--- config.mk ---
export PLATFORM = ihp-sg13g2
export DESIGN_NAME = coin_acceptor
export DESIGN_NICKNAME = d
export VERILOG_FILES = /design/src/rtl/coin_acceptor.sv
export SDC_FILE = /design/constraint.sdc
export NUM_CORES = 1
export LEC_CHECK = 0
export ABC_AREA = 1
export BUFFER_PORTS_ARGS = -buffer_cell sg13g2_buf_2
export CAP_MARGIN = 0
export CORE_UTILIZATION = 45
export DETAILED_ROUTE_END_ITERATION = 7
export GPL_ROUTABILITY_DRIVEN = 0
export SYNTH_ARGS = -nofsm -noshare
export SYNTH_HDL_FRONTEND = slang
export SYNTH_SLANG_ARGS = --single-unit
--- constraint.sdc ---
create_clock -name clk -period 1.9 [get_ports clk]
set_input_delay 0.19 -clock clk [delete_from_list [all_inputs] [get_ports clk]]
set_output_delay 0.19 -clock clk [all_outputs]
set_load 0.02 [all_outputs]
--- src/rtl/coin_acceptor.sv ---
// Coin mechanism front end: synchronises and debounces the nickel/dime sensors,
// queues accepted coins and replays them as single-cycle N/D pulses with an idle gap.
module coin_acceptor #(
    parameter int DEBOUNCE_CYCLES = 4,
    parameter int FIFO_DEPTH      = 4,
    parameter int GAP_CYCLES      = 2
) (
    input  logic                               clk,
    input  logic                               reset,
    input  logic                               coin_n_in,
    input  logic                               coin_d_in,
    input  logic                               inhibit,
    output logic                               N,
    output logic                               D,
    output logic                               coin_reject,
    output logic                               overflow,
    output logic [$clog2(FIFO_DEPTH+1)-1:0]    fifo_count
);

    localparam int CW = $clog2(FIFO_DEPTH + 1);
    localparam int PW = $clog2(FIFO_DEPTH);
    localparam int DW = $clog2(DEBOUNCE_CYCLES + 1);
    localparam int GW = $clog2(GAP_CYCLES + 1);
    localparam logic [DW-1:0] DB_LAST  = DW'(DEBOUNCE_CYCLES - 1);
    localparam logic [GW-1:0] GAP_LAST = GW'(GAP_CYCLES - 1);
    localparam logic [CW:0]   DEPTH    = (CW + 1)'(FIFO_DEPTH);

    typedef enum logic [1:0] {IDLE, PULSE, GAP} state_t;

    state_t          state;
    logic [GW-1:0]   gap_cnt;

    // Bit 0 is the nickel channel, bit 1 the dime channel.
    logic [1:0]      raw;
    logic [1:0]      sync1;
    logic [1:0]      sync2;
    logic [1:0]      stable;
    logic [1:0]      coin_event;
    logic [DW-1:0]   db_cnt [2];

    logic            mem [FIFO_DEPTH];
    logic [PW-1:0]   wr_ptr;
    logic [PW-1:0]   rd_ptr;
    logic            head;
    logic            pop;
    logic            push_n;
    logic            push_d;
    logic            refuse_full;
    logic [CW:0]     free_slots;

    assign raw = {coin_d_in, coin_n_in};

    always_ff @(posedge clk) begin
        if (!reset) begin
            sync1     <= '0;
            sync2     <= '0;
            stable    <= '0;
            db_cnt[0] <= '0;
            db_cnt[1] <= '0;
        end else begin
            sync1 <= raw;
            sync2 <= sync1;
            for (int i = 0; i < 2; i++) begin
                if (sync2[i] == stable[i]) begin
                    db_cnt[i] <= '0;
                end else if (db_cnt[i] == DB_LAST) begin
                    stable[i] <= sync2[i];
                    db_cnt[i] <= '0;
                end else begin
                    db_cnt[i] <= db_cnt[i] + 1'b1;
                end
            end
        end
    end

    // A coin is the edge at which a stable level is about to flip from 0 to 1.
    assign coin_event[0] = sync2[0] && !stable[0] && (db_cnt[0] == DB_LAST);
    assign coin_event[1] = sync2[1] && !stable[1] && (db_cnt[1] == DB_LAST);

    assign head = mem[rd_ptr];
    assign pop  = (fifo_count != '0) && !inhibit &&
                  ((state == IDLE) || ((state == GAP) && (gap_cnt == GAP_LAST)));

    // Space counts the slot freed by a same-edge pop; the nickel claims a slot before the dime.
    always_comb begin
        free_slots  = DEPTH - {1'b0, fifo_count} + {{CW{1'b0}}, pop};
        push_n      = coin_event[0] && !inhibit && (free_slots != '0);
        push_d      = coin_event[1] && !inhibit && (free_slots > {{CW{1'b0}}, push_n});
        refuse_full = !inhibit && ((coin_event[0] && !push_n) || (coin_event[1] && !push_d));
    end

    always_ff @(posedge clk) begin
        if (push_n) mem[wr_ptr] <= 1'b0;
        if (push_d) mem[wr_ptr + PW'(push_n)] <= 1'b1;
    end

    always_ff @(posedge clk) begin
        if (!reset) begin
            wr_ptr      <= '0;
            rd_ptr      <= '0;
            fifo_count  <= '0;
            coin_reject <= 1'b0;
            overflow    <= 1'b0;
        end else begin
            wr_ptr      <= wr_ptr + PW'(push_n) + PW'(push_d);
            if (pop) rd_ptr <= rd_ptr + 1'b1;
            fifo_count  <= fifo_count + CW'(push_n) + CW'(push_d) - CW'(pop);
            coin_reject <= (coin_event[0] && !push_n) || (coin_event[1] && !push_d);
            if (refuse_full) overflow <= 1'b1;
        end
    end

    // The last gap cycle may launch the next pulse directly, so exactly GAP_CYCLES idle cycles separate pulses.
    always_ff @(posedge clk) begin
        if (!reset) begin
            state   <= IDLE;
            gap_cnt <= '0;
            N       <= 1'b0;
            D       <= 1'b0;
        end else begin
            N <= 1'b0;
            D <= 1'b0;
            case (state)
                PULSE: begin
                    state   <= GAP;
                    gap_cnt <= '0;
                end
                GAP: begin
                    if (gap_cnt == GAP_LAST) state <= IDLE;
                    else gap_cnt <= gap_cnt + 1'b1;
                end
                default: state <= IDLE;
            endcase
            if (pop) begin
                state <= PULSE;
                N     <= !head;
                D     <= head;
            end
        end
    end

endmodule

Word level (Yosys, flattened, before mapping) --
Memory sizes are Yosys's and may differ from the RTL's. A register that Yosys moved wholly into a read port is not among the register bits. Cells that the tools add are included.
Word-level totals: bits in writable memories 10, logic and storage cells 118, memories kept 2, output and inout port bits 7, flip-flop bits (word level) 21, input bits 5
Memories:
- db_cnt | depth 2, bits a word 3, rd ports 2, clocked after memory_dff 0, wr ports 2, line 39 | logic [DW-1:0] db_cnt [2];
- mem | depth 4, bits a word 1, rd ports 1, clocked after memory_dff 1, wr ports 2, line 41 | logic mem [FIFO_DEPTH];
Cells by class: bitwise operators 9, magnitude comparators 1, reductions and logical operators 31, add/sub/neg operators 11, multiplexer cells 40, equality and inequality tests 10
Operators with widths (count):
- 2-to-1 mux 1 bit | 28
- 2-to-1 mux 3 bit | 6
- logical AND 1 bit | 14
- 2-to-1 mux 2 bit | 4
- one-hot mux 2 bit (2 select lines) | 2
- AND reduction 2 bit | 4
- adder 3 x 1 -> 3 bit | 2
- adder 3 x 1 -> 3 bit (second input constant) | 2
- == test 3 x 2 -> 1 bit (second input constant) | 2
- zero test 1 bit | 6
- bitwise OR 1 bit | 6
- adder 2 x 1 -> 2 bit | 2
- adder 2 x 1 -> 2 bit (second input constant) | 2
- adder 4 x 1 -> 4 bit | 1
- == test 2 x 1 -> 1 bit (second input constant) | 2
- greater-than comparator 4 x 1 -> 1 bit | 1
- nonzero test 4 bit | 1
- subtractor 3 x 3 -> 4 bit (first input constant) | 1
- inequality test 3 x 2 -> 1 bit (second input constant) | 1
- NOT 1 bit | 3
- nonzero test 3 bit | 1
- subtractor 3 x 1 -> 3 bit | 1
- == test 1 bit | 2
- == test 2 bit (second input constant) | 1
- 6 further kinds | 7

Depth between registers and ports, before layout --
Gate-level depths: netlist of the first run.
depth in word-level cells 13, depth in mapped cells 17, gate-level depth less buffers 17

Worst setup path after synthesis of the first run --
No wires, ideal clock.
kind flip-flop to flip-flop, from register fifo_count[0], to register fifo_count[2], slack 685 ps, required time 1782 ps, arrival time 1097 ps, cell stages (with the launch flop) 14, buffers on the path 0, setup time 118 ps, cells stage by stage dfrbpq_1 inv_1 nand3_1 nand4_1 nand2_1 nor2_1 inv_1 nand2_2 a21oi_2 nor2b_2 nor2b_2 nand2_2 nand2_2 nor2b_2
Between the ends: word-level cells in the longest chain between the ends 10
RTL lines:
- from (decl) | line 17 | output logic [$clog2(FIFO_DEPTH+1)-1:0] fifo_count
- from (signal assigned) | line 107 | fifo_count <= fifo_count + CW'(push_n) + CW'(push_d) - CW'(pop);
- parallel branches: the longest is 9 deep, another holds subtractor 3 x 3 -> 4 bit
- subtractor 3 x 1 -> 3 bit * | line 107
Every way passes the cells marked *. A chain may end at the register's enable or synchronous reset.

==> reports/qor.csv, run 1 <==
stage,metric,value,unit
critical_path,CP dominant cell by count,inv_1,
sta,post-route setup slack,0.4881,ns
clock_network,Root Buffer,buf_4,
clock_network,CTS max path bufs,2,
layout,share of cells above drive strength 1,17.80,%
sta,RSZ-0062 raised after global routing,no,
critical_path,Worst EP required,1.99,ns
grt,Congestion Overflow GR,0,
hold_path,min-delay worst type,input pin to register,
detailed_routing,number of remaining DRC errors,0,
sta,final setup TNS,0,ns
placed_design,dpl cell area,3195,um2
sta,setup violators final,0,
clock_network,setup bufs post-CTS,0,
placed_design,# port buffers,11,
pwr,PwrDens,520.1,nW/um2
placed_design,"worst slack, placed",0.4772,ns
clock_network,hold-fix buffers at CTS,0,
critical_path,crit start category,register,
critical_path,CP max stage delay,0.20,ns
flow_run,Max Cap Viol,0,
detailed_routing,Routed WL,3866,um
layout,"Design Area, Final",3364,um2
sta,fmax,708.3,MHz
layout,Layout area overhead,17.12,%
detailed_routing,Iter 0 DRT Violations,59,
status,status,finished clean,
detailed_routing,vias,1177,
grt,vias in the first global route,1256,
grt,first-pass GRT wire length,6645,um
sta,fin. max-slew vios,0,
detailed_routing,via/cell ratio,4.987,
layout,fillers,344,
clock_network,CTS sink cnt,33,
critical_path,crit path cell chain,"nand3_1, inv_1, nand2_2, or2_1, nor2_2, nand2_2, inv_1, nand2_1, xnor2_1, inv_1, o21ai_1",
sta,worst slew pin tran,0.2498,ns
grt,largest net degree at the start of global routing,9,
logic_synthesis,Synth Instances,176,
logic_synthesis,post-synth cell types,25,
sta,max-fanout violation count,0,
floorplanning,Initial Utilization,47.97,%
logic_synthesis,synth warn,1,
detailed_routing,Routed WL per cell,16.38,um
floorplanning,row cnt,20,
sta,Clock Skew,0.002105,ns
layout,Layout Nets,236,
layout,number of antenna diodes,0,
logic_synthesis,register area share after synthesis,56.29,%
logic_synthesis,Synth Cell Area,2872,um2
critical_path,Slowest cell on crit path,dfrbpq_1,
grt,Tot GR Track Use,4.830,%
clock_network,clock latency on the worst-skew pair,0.22,ns
detailed_routing,Initial DRT Pass Iterations,4,
pwr,VDD IR max,0.005826,V
floorplanning,tap cell count,0,
placed_design,Cell Count Post-Placement,220,
sta,Final min period,1.412,ns
critical_path,Setup crit end kind,register,
critical_path,worst setup path class,register to register,
critical_path,Crit path arrival time,1.51,ns
critical_path,Crit Path Max Fanout,6,
detailed_routing,Final ANT Viol Nets,0,
clock_network,CTS tree,done,
sta,Fin Hold WS,0.1078,ns
logic_synthesis,Seq cells post-synth,33,
placed_design,estimated wirelength of the detail-placed design,3019,um
sta,max_slew headroom,90.04,%
layout,Layout Cells excl Fill,236,
floorplanning,Core ar.,5988,um2
sta,Tcrit/Tclk final,74.31,%
clock_network,Worst-path clk slew,0.04,ns
floorplanning,Die Ht,114.9,um
floorplanning,num ports,12,
floorplanning,chip width,114.9,um
sta,final hold vios,0,
clock_network,H-tree depth,3,
pwr,Leakage Power,0.1754,uW
logic_synthesis,syn_area_per_cell,16.32,um2
floorplanning,Die ar.,13200,um2
clock_network,CTS resizes,0,
clock_network,clock buffer count from CTS,9,
grt,initial antenna violation count,0,
## worst paths after layout
path	cells after the start	endpoint	startpoint	slack, ns
min	3	sync1[0]$_SDFF_PN0_	coin_n_in	0.11
max reg2reg	11	mem[2]$_DFF_P_	db_cnt[0][0]$_SDFF_PN0_	0.49
min reg2reg	2	sync2[1]$_SDFF_PN0_	sync1[1]$_SDFF_PN0_	0.26
max	11	mem[2]$_DFF_P_	db_cnt[0][0]$_SDFF_PN0_	0.49
## state kept, by name (all words and copies together) (netlist names), 2 cells and up, named ones only
| signal | count |
|---|---|
| gap_cnt | 2 |
| fifo_count | 3 |
| db_cnt | 6 |
| sync1 | 2 |
| sync2 | 2 |
| state | 2 |
| mem | 4 |
| stable | 2 |
| rd_ptr | 2 |
| wr_ptr | 2 |
## final cells by class
class | count | area (um2) | area share, %
Sequential cell | 33 | 1617 | 48.06
Multi-Input combinational cell | 114 | 1065 | 31.66
Tie cell | 33 | 239.5 | 7.120
Inverter | 26 | 152.4 | 4.531
Clock buffer | 9 | 130.6 | 3.883
Timing Repair Buffer | 14 | 121.6 | 3.614
Clock inverter | 7 | 38.10 | 1.133
## synth_stat cells
| master | instances | area share [%] |
|---|---|---|
| buf_8 | 1 | 0.82 |
| nor3_1 | 11 | 3.5 |
| inv_4 | 2 | 0.76 |
| nand4_1 | 1 | 0.38 |
| buf_1 | 1 | 0.25 |
| nand3_1 | 4 | 1.3 |
| nand2_2 | 12 | 4.5 |
| dfrbpq_1 | 33 | 56 |
| nor2b_2 | 3 | 1.3 |
| a21oi_2 | 1 | 0.51 |
| xnor2_1 | 5 | 2.5 |
| inv_1 | 24 | 4.5 |
| nand2_1 | 19 | 4.8 |
| o21ai_1 | 15 | 4.7 |
| nor2_2 | 3 | 1.1 |
| nor2b_1 | 6 | 1.9 |
| nand2b_1 | 2 | 0.63 |
| nor3_2 | 1 | 0.57 |
| and2_1 | 1 | 0.32 |
| or2_1 | 1 | 0.32 |
| nor2_1 | 13 | 3.3 |
| xor2_1 | 1 | 0.51 |
| tiehi | 1 | 0.25 |
| a21o_1 | 1 | 0.44 |
| a21oi_1 | 14 | 4.4 |
## worst max-delay path: cells and delay by family, from the launching register on
kind / cells / cell delay, ns
compound gates: 1 / 0.09
xor+xnor: 1 / 0.16
buf+inv: 3 / 0.20
flops: 1 / 0.20
simple gates: 6 / 0.64
## cells in the final DEF (no fill, tap or decap), types with 11 or more instances in the layout
master	instances
a21oi_1	14
o21ai_1	15
nor2_1	13
inv_1	31
nor3_1	11
buf_2	11
tiehi	33
nand2_2	12
dfrbpq_1	33
nand2_1	19
## logic make-up after synthesis
kind of cell              share of synthesized area [%]
and+or+nand+nor                                   23.94
DFF                                               56.29
AOI/OAI and AO/OA                                 10.11
buffers and inverters                             6.380
xor gates and xnor gates                          3.032
other                                            0.2527
## metrics by stage
step                      util, %  total power (uW)
final                       56.18              1749
after global routing        56.18              1838
after CTS                   56.18              1760
after detailed placement    53.36              1404
after global placement      53.36              1392
after floorplan                 -              1331
## layer usage
layer	wire [um]	vias up	share of wire [%]	track usage, %
Metal1	-	667	-	-
Metal2	2135	504	55	11.65
Metal3	1706	6	44	8.071
Metal4	24	0	0.62	0
Metal5	0	-	0	0
## power by group
group | switching (uW) | internal [uW]
Sequential | 45.5 | 1040
Clock | 170 | 184
Combinational | 171 | 143
Total | 387 | 1360
No activity file was read; power rests on OpenSTA's default activity.
==> inputs of run 2 (changes only) <==
==> constraint.sdc (replaced) <==
create_clock -name clk -period 1.45 [get_ports clk]
set_input_delay 0.145 -clock clk [delete_from_list [all_inputs] [get_ports clk]]
set_output_delay 0.145 -clock clk [all_outputs]
set_load 0.02 [all_outputs]
==> reports/qor.csv, run 2 (same netlist as run 1, synthesis figures left out) <==
stage,metric,value,unit,change
detailed_routing,Metal3 WL,1836,um,+7.6%
critical_path,Worst EP required,1.55,ns,-0.44 ns
pwr,VDD IR max,0.006133,V,+5.3%
floorplanning,Die Ht,114.9,um,unchanged
critical_path,Crit path arrival time,1.44,ns,-0.07 ns
sta,worst slew pin tran,0.1803,ns,-0.06950 ns
detailed_routing,number of remaining DRC errors,0,,unchanged
grt,largest net degree at the start of global routing,9,,unchanged
clock_network,clock buffer count from CTS,9,,unchanged
layout,"Design Area, Final",3456,um2,+2.8%
sta,final setup TNS,0,ns,unchanged
sta,fmax,748.4,MHz,+5.7%
layout,number of antenna diodes,0,,unchanged
layout,Layout Cells excl Fill,246,,+4.2%
clock_network,CTS tree,done,,
layout,share of cells above drive strength 1,20.33,%,+2.5 points
sta,max_slew headroom,92.81,%,+2.8 points
clock_network,Root Buffer,buf_4,,
flow_run,Max Cap Viol,0,,unchanged
grt,vias in the first global route,1267,,+0.88%
detailed_routing,Routed WL per cell,16.72,um,+2.0%
placed_design,estimated wirelength of the detail-placed design,3149,um,+4.3%
clock_network,CTS sink cnt,33,,unchanged
sta,final hold vios,0,,unchanged
clock_network,CTS max path bufs,2,,unchanged
layout,Layout area overhead,20.34,%,
pwr,Total Power,2312,uW,+32%
layout,Top reg by flops,db_cnt,,
grt,Congestion Overflow GR,0,,unchanged
critical_path,Setup crit end kind,register,,
pwr,Leakage Power,0.1692,uW,-3.6%
detailed_routing,vias,1206,,+2.5%
layout,biggest regs,"db_cnt x6, mem x4, fifo_count x3",,
floorplanning,Die ar.,13200,um2,unchanged
hold_path,min-delay worst type,input pin to register,,
floorplanning,chip width,114.9,um,unchanged
sta,Clock Skew,0.006518,ns,+0.004413 ns
clock_network,hold-fix buffers at CTS,0,,unchanged
status,status,finished clean,,
floorplanning,Core ar.,5988,um2,unchanged
clock_network,Worst-path clk slew,0.04,ns,about the same
sta,RSZ-0062 raised after global routing,yes,,
floorplanning,row cnt,20,,unchanged
sta,max-fanout violation count,0,,unchanged
detailed_routing,Initial DRT Pass Iterations,4,,unchanged
layout,Layout Nets,246,,+4.2%
sta,setup violators final,0,,unchanged
placed_design,# port buffers,11,,unchanged
grt,first-pass GRT wire length,6876,um,+3.5%
grt,initial antenna violation count,0,,unchanged
placed_design,Cell Count Post-Placement,221,,+0.45%
critical_path,Crit Path Max Fanout,5,,-1
clock_network,H-tree depth,3,,unchanged
detailed_routing,Iter 0 DRT Violations,44,,-25%
grt,Tot GR Track Use,4.878,%,+0.048 points
sta,fin. max-slew vios,0,,unchanged
layout,"most common cell after layout, fill and taps aside",tiehi,,
detailed_routing,Routed WL,4112,um,+6.4%
sta,Tcrit/Tclk final,92.15,%,+18 points
sta,Final min period,1.336,ns,-0.07568 ns
floorplanning,num ports,12,,unchanged
layout,most frequent cells in the layout,"tiehi (33), dfrbpq_1 (30), inv_1 (30)",,
detailed_routing,WL Metal4,63,um,+160%
floorplanning,tap cell count,0,,unchanged
layout,max reg flops,6,,unchanged
floorplanning,Initial Utilization,47.97,%,unchanged
clock_network,clock latency on the worst-skew pair,0.22,ns,about the same
detailed_routing,Top Layer Used,Metal4,,
detailed_routing,via/cell ratio,4.902,,-1.7%
detailed_routing,Final ANT Viol Nets,0,,unchanged
detailed_routing,wl on Metal2,2213,um,+3.7%
pwr,PwrDens,668.9,nW/um2,+29%
placed_design,dpl cell area,3202,um2,+0.23%
critical_path,worst setup path class,register to register,,
critical_path,crit start category,register,,
==> run 2: timing repair <==
action                     4_1_cts  5_1_grt
setup endpoints to repair        0        9
setup buffers                    0        9
resized for setup                0        7
==> run 2: layout make-up <==
type	instances	area, um2
Clock buffer	9	130.6
Multi-Input combinational cell	114	1076
Clock inverter	7	38.10
Tie cell	33	239.5
Fill cell	340	2531
Inverter	26	154.2
Timing Repair Buffer	24	196.0
Sequential cell	33	1622
==> run 2: routing by layer <==
metal	vias to the layer above	global-route usage (%)
Metal1	688	-
Metal2	502	12.09
Metal3	16	7.846
Metal4	0	0.07329
Metal5	-	0
==> run 2: report_power, final <==
part           internal (uW)  switching (uW)  total (uW)
Sequential              1360            57.1        1410
Clock                    242             228         469
Combinational            199             229         428
Total                   1800             514        2310
==> run 2: worst paths after layout <==
| check | start | end | slack, ns | cells after the start |
|---|---|---|---|---|
| max | db_cnt[0][0]$_SDFF_PN0_ | fifo_count[2]$_SDFF_PN0_ | 0.11 | 15 |
| min reg2reg | db_cnt[1][0]$_SDFF_PN0_ | db_cnt[1][0]$_SDFF_PN0_ | 0.26 | 1 |
| min | coin_n_in | sync1[0]$_SDFF_PN0_ | 0.07 | 3 |
| max reg2reg | db_cnt[0][0]$_SDFF_PN0_ | fifo_count[2]$_SDFF_PN0_ | 0.11 | 15 |
==> run 2: through the flow <==
step | util, % | worst slack (ns) | hold WS, ns
floorplan | - | 0.2347 | 0.2281
global placement | 53.48 | 0.1197 | 0.2482
detailed placement | 53.48 | 0.02657 | 0.2520
CTS | 56.30 | 0.04131 | 0.05663
global route | 57.73 | -0.01755 | 0.05493
finish | 57.73 | 0.1138 | 0.06786
==> run 2: critical path: stages, from the launching register on <==
cell	delay, ns
dfrbpq_2	0.19
nand3_1	0.10
inv_1	0.06
nand2_2	0.05
or2_1	0.14
nor2_2	0.07
nand2_2	0.10
nand2_2	0.05
nand2_2	0.07
nor2_2	0.08
a21oi_2	0.05
nor2b_2	0.08
nor2b_2	0.04
nand2_2	0.03
nand2_2	0.05
nor2b_2	0.05
==> inputs of run 3 (changes only) <==
--- a/config.mk
+++ b/config.mk
@@ -8,9 +8,9 @@
 export ABC_AREA = 1
 export BUFFER_PORTS_ARGS = -buffer_cell sg13g2_buf_2
 export CAP_MARGIN = 0
-export CORE_UTILIZATION = 45
+export CORE_UTILIZATION = 58
 export DETAILED_ROUTE_END_ITERATION = 7
-export GPL_ROUTABILITY_DRIVEN = 0
+export PLACE_DENSITY = 0.8
 export SYNTH_ARGS = -nofsm -noshare
 export SYNTH_HDL_FRONTEND = slang
 export SYNTH_SLANG_ARGS = --single-unit
==> reports/qor.csv, run 3 (same netlist as run 1, synthesis figures left out) <==
stage,metric,value,unit,change
grt,Tot GR Track Use,5.696,%,+0.82 points
sta,Final min period,1.404,ns,+0.06752 ns
layout,number of antenna diodes,0,,unchanged
pwr,combinational power share,19.4,%,+0.9 points
critical_path,CP dominant cell by count,nand2_2,,
floorplanning,num ports,12,,unchanged
sta,Fin Hold WS,0.07511,ns,+0.007258 ns
floorplanning,row cnt,18,,-10%
critical_path,Crit path arrival time,1.50,ns,+0.06 ns
grt,vias in the first global route,1284,,+1.3%
pwr,Total Power,2332,uW,+0.85%
layout,Layout Cells excl Fill,249,,+1.2%
pwr,switching portion of total power,22.38,%,+0.14 points
layout,fillers,227,,-33%
critical_path,worst setup path class,register to register,,
clock_network,clock buffer count from CTS,9,,unchanged
grt,first-pass GRT wire length,6868,um,-0.12%
sta,final setup TNS,0,ns,unchanged
floorplanning,Initial Utilization,60.24,%,+12 points
floorplanning,tap cell count,0,,unchanged
placed_design,# port buffers,11,,unchanged
grt,Metal4 Usage GRT,0,%,-0.073 points
clock_network,Root Buffer,buf_4,,
pwr,PwrDens,670.7,nW/um2,+0.27%
clock_network,Worst-path clk slew,0.04,ns,about the same
pwr,switching pwr,521.9,uW,+1.5%
detailed_routing,Initial DRT Pass Iterations,4,,unchanged
layout,max reg flops,6,,unchanged
critical_path,CP max stage delay,0.19,ns,about the same
clock_network,H-tree depth,3,,unchanged
sta,max_slew headroom,92.67,%,-0.14 points
placed_design,routability cong.,0.4723,,
sta,RSZ-0062 raised after global routing,yes,,
clock_network,hold-fix buffers at CTS,0,,unchanged
status,status,finished clean,,
grt,initial antenna violation count,0,,unchanged
sta,Tcrit/Tclk final,96.81,%,+4.7 points
sta,final hold vios,0,,unchanged
grt,Congestion Overflow GR,0,,unchanged
flow_run,Max Cap Viol,0,,unchanged
detailed_routing,vias,1244,,+3.2%
sta,fmax,712.4,MHz,-4.8%
clock_network,CTS max path bufs,2,,unchanged
pwr,clock power share,19.7,%,-0.6 points
sta,max-fanout violation count,0,,unchanged
floorplanning,Core ar.,4768,um2,-20%
detailed_routing,Routed WL per cell,16.85,um,+0.81%
layout,Layout Nets,249,,+1.2%
detailed_routing,Routed WL,4196,um,+2.0%
detailed_routing,via/cell ratio,4.996,,+1.9%
pwr,Leakage Power,0.09663,uW,-43%
floorplanning,chip width,105.4,um,-8.3%
layout,biggest regs,"db_cnt x6, mem x4, fifo_count x3",,
layout,Layout area overhead,21.04,%,
pwr,VDD IR max,0.007147,V,+17%
grt,busiest grt layer,Metal2,,
critical_path,Worst EP required,1.55,ns,about the same
clock_network,CTS sink cnt,33,,unchanged
detailed_routing,number of remaining DRC errors,0,,unchanged
hold_path,min-delay worst type,input pin to register,,
sta,worst slew pin tran,0.1837,ns,+0.003455 ns
critical_path,Slowest cell on crit path,dfrbpq_1,,
critical_path,Bufs and invs on worst path,4,,+3
clock_network,CTS tree,done,,
floorplanning,Die Ht,105.4,um,-8.3%
grt,GRT Metal2 Usage,14.52,%,+2.4 points
layout,final core utilization,72.91,%,+15 points
layout,most frequent cells in the layout,"tiehi (33), dfrbpq_1 (30), inv_1 (30)",,
placed_design,estimated wirelength of the detail-placed design,3039,um,-3.5%
clock_network,clock latency on the worst-skew pair,0.22,ns,about the same
pwr,internal power,1810,uW,+0.68%
detailed_routing,Final ANT Viol Nets,0,,unchanged
sta,setup violators final,0,,unchanged
sta,Clock Skew,0.004998,ns,-0.001520 ns
critical_path,crit start category,register,,
layout,"most common cell after layout, fill and taps aside",tiehi,,
critical_path,crit path cell chain,"inv_4, nand3_1, inv_1, nand2_2, or2_1, buf_1, nor3_1, nor2_1, inv_2, nand2_2, a21oi_2, o21ai_1, nand2_1, nor2b_2",,
layout,Top reg by flops,db_cnt,,
layout,share of cells above drive strength 1,19.68,%,-0.65 points
critical_path,Crit path max-delay family,simple AND/OR/NAND/NOR gates,,
placed_design,Cell Count Post-Placement,221,,unchanged
pwr,sequential share of power,60.9,%,-0.3 points
critical_path,Crit Path Max Fanout,4,,-1
sta,fin. max-slew vios,0,,unchanged
grt,GR Metal3 Demand/Resource,8.946,%,+1.1 points
floorplanning,Die ar.,11100,um2,-16%
detailed_routing,Iter 0 DRT Violations,113,,+160%
critical_path,Setup crit end kind,register,,
grt,largest net degree at the start of global routing,9,,unchanged
[run 3: cell types whose count changed in the layout (fill, tap and decap cells not counted), sizes merged]
cell  delta
buf      +3
[run 3: layer usage]
layer	part of all wire, %	wire length, um
Metal2	56	2350
Metal3	41	1705
Metal4	3.4	141
Metal5	0	0
[run 3: cell type report]
class                           instances  area (um2)  area share, %
Tie cell                               33       239.5          6.889
Clock buffer                            9       130.6          3.758
Clock inverter                          7       38.10          1.096
Sequential cell                        33        1622          46.66
Timing Repair Buffer                   27       215.9          6.211
Multi-Input combinational cell        114        1076          30.95
Inverter                               26       154.2          4.436
[run 3: path summary, 6_finish.rpt]
check / from / endpoint / slack, ns / depth (start not counted)
min: coin_n_in / sync1[0]$_SDFF_PN0_ / 0.08 / 3
min reg2reg: sync1[0]$_SDFF_PN0_ / sync2[0]$_SDFF_PN0_ / 0.25 / 2
max reg2reg: db_cnt[0][2]$_SDFF_PN0_ / fifo_count[2]$_SDFF_PN0_ / 0.05 / 14
max: db_cnt[0][2]$_SDFF_PN0_ / fifo_count[2]$_SDFF_PN0_ / 0.05 / 14
[run 3: per-stage QoR]
stage,setup WS [ns],instance area (um2)
after global routing,-0.08615,3476
final,0.04624,3476
after global placement,0.1367,3202
after detailed placement,0.04186,3202
after floorplan,0.2347,3104
after CTS,0.03878,3371
[run 3: worst register-to-register path, stage by stage, from the launching register on]
cell      delay (ns)
dfrbpq_1        0.19
inv_4           0.03
nand3_1         0.11
inv_1           0.06
nand2_2         0.05
or2_1           0.12
buf_1           0.08
nor3_1          0.10
nor2_1          0.07
inv_2           0.06
nand2_2         0.06
a21oi_2         0.09
o21ai_1         0.09
nand2_1         0.06
nor2b_2         0.10
[run 3: repair_timing]
item | CTS | global route
hold endpoints to repair | 0 | 0
endpoints found under the setup margin | 0 | 9
gates resized for setup | 0 | 7
setup buffers | 0 | 12
[run 3: power groups by stage]
stage	Combinational, uW	Clock (uW)	Sequential, uW
floorplan	305	0	1440
global placement	402	0	1420
detailed placement	418	0	1430
CTS	420	471	1410
global route	501	518	1430
finish	453	459	1420
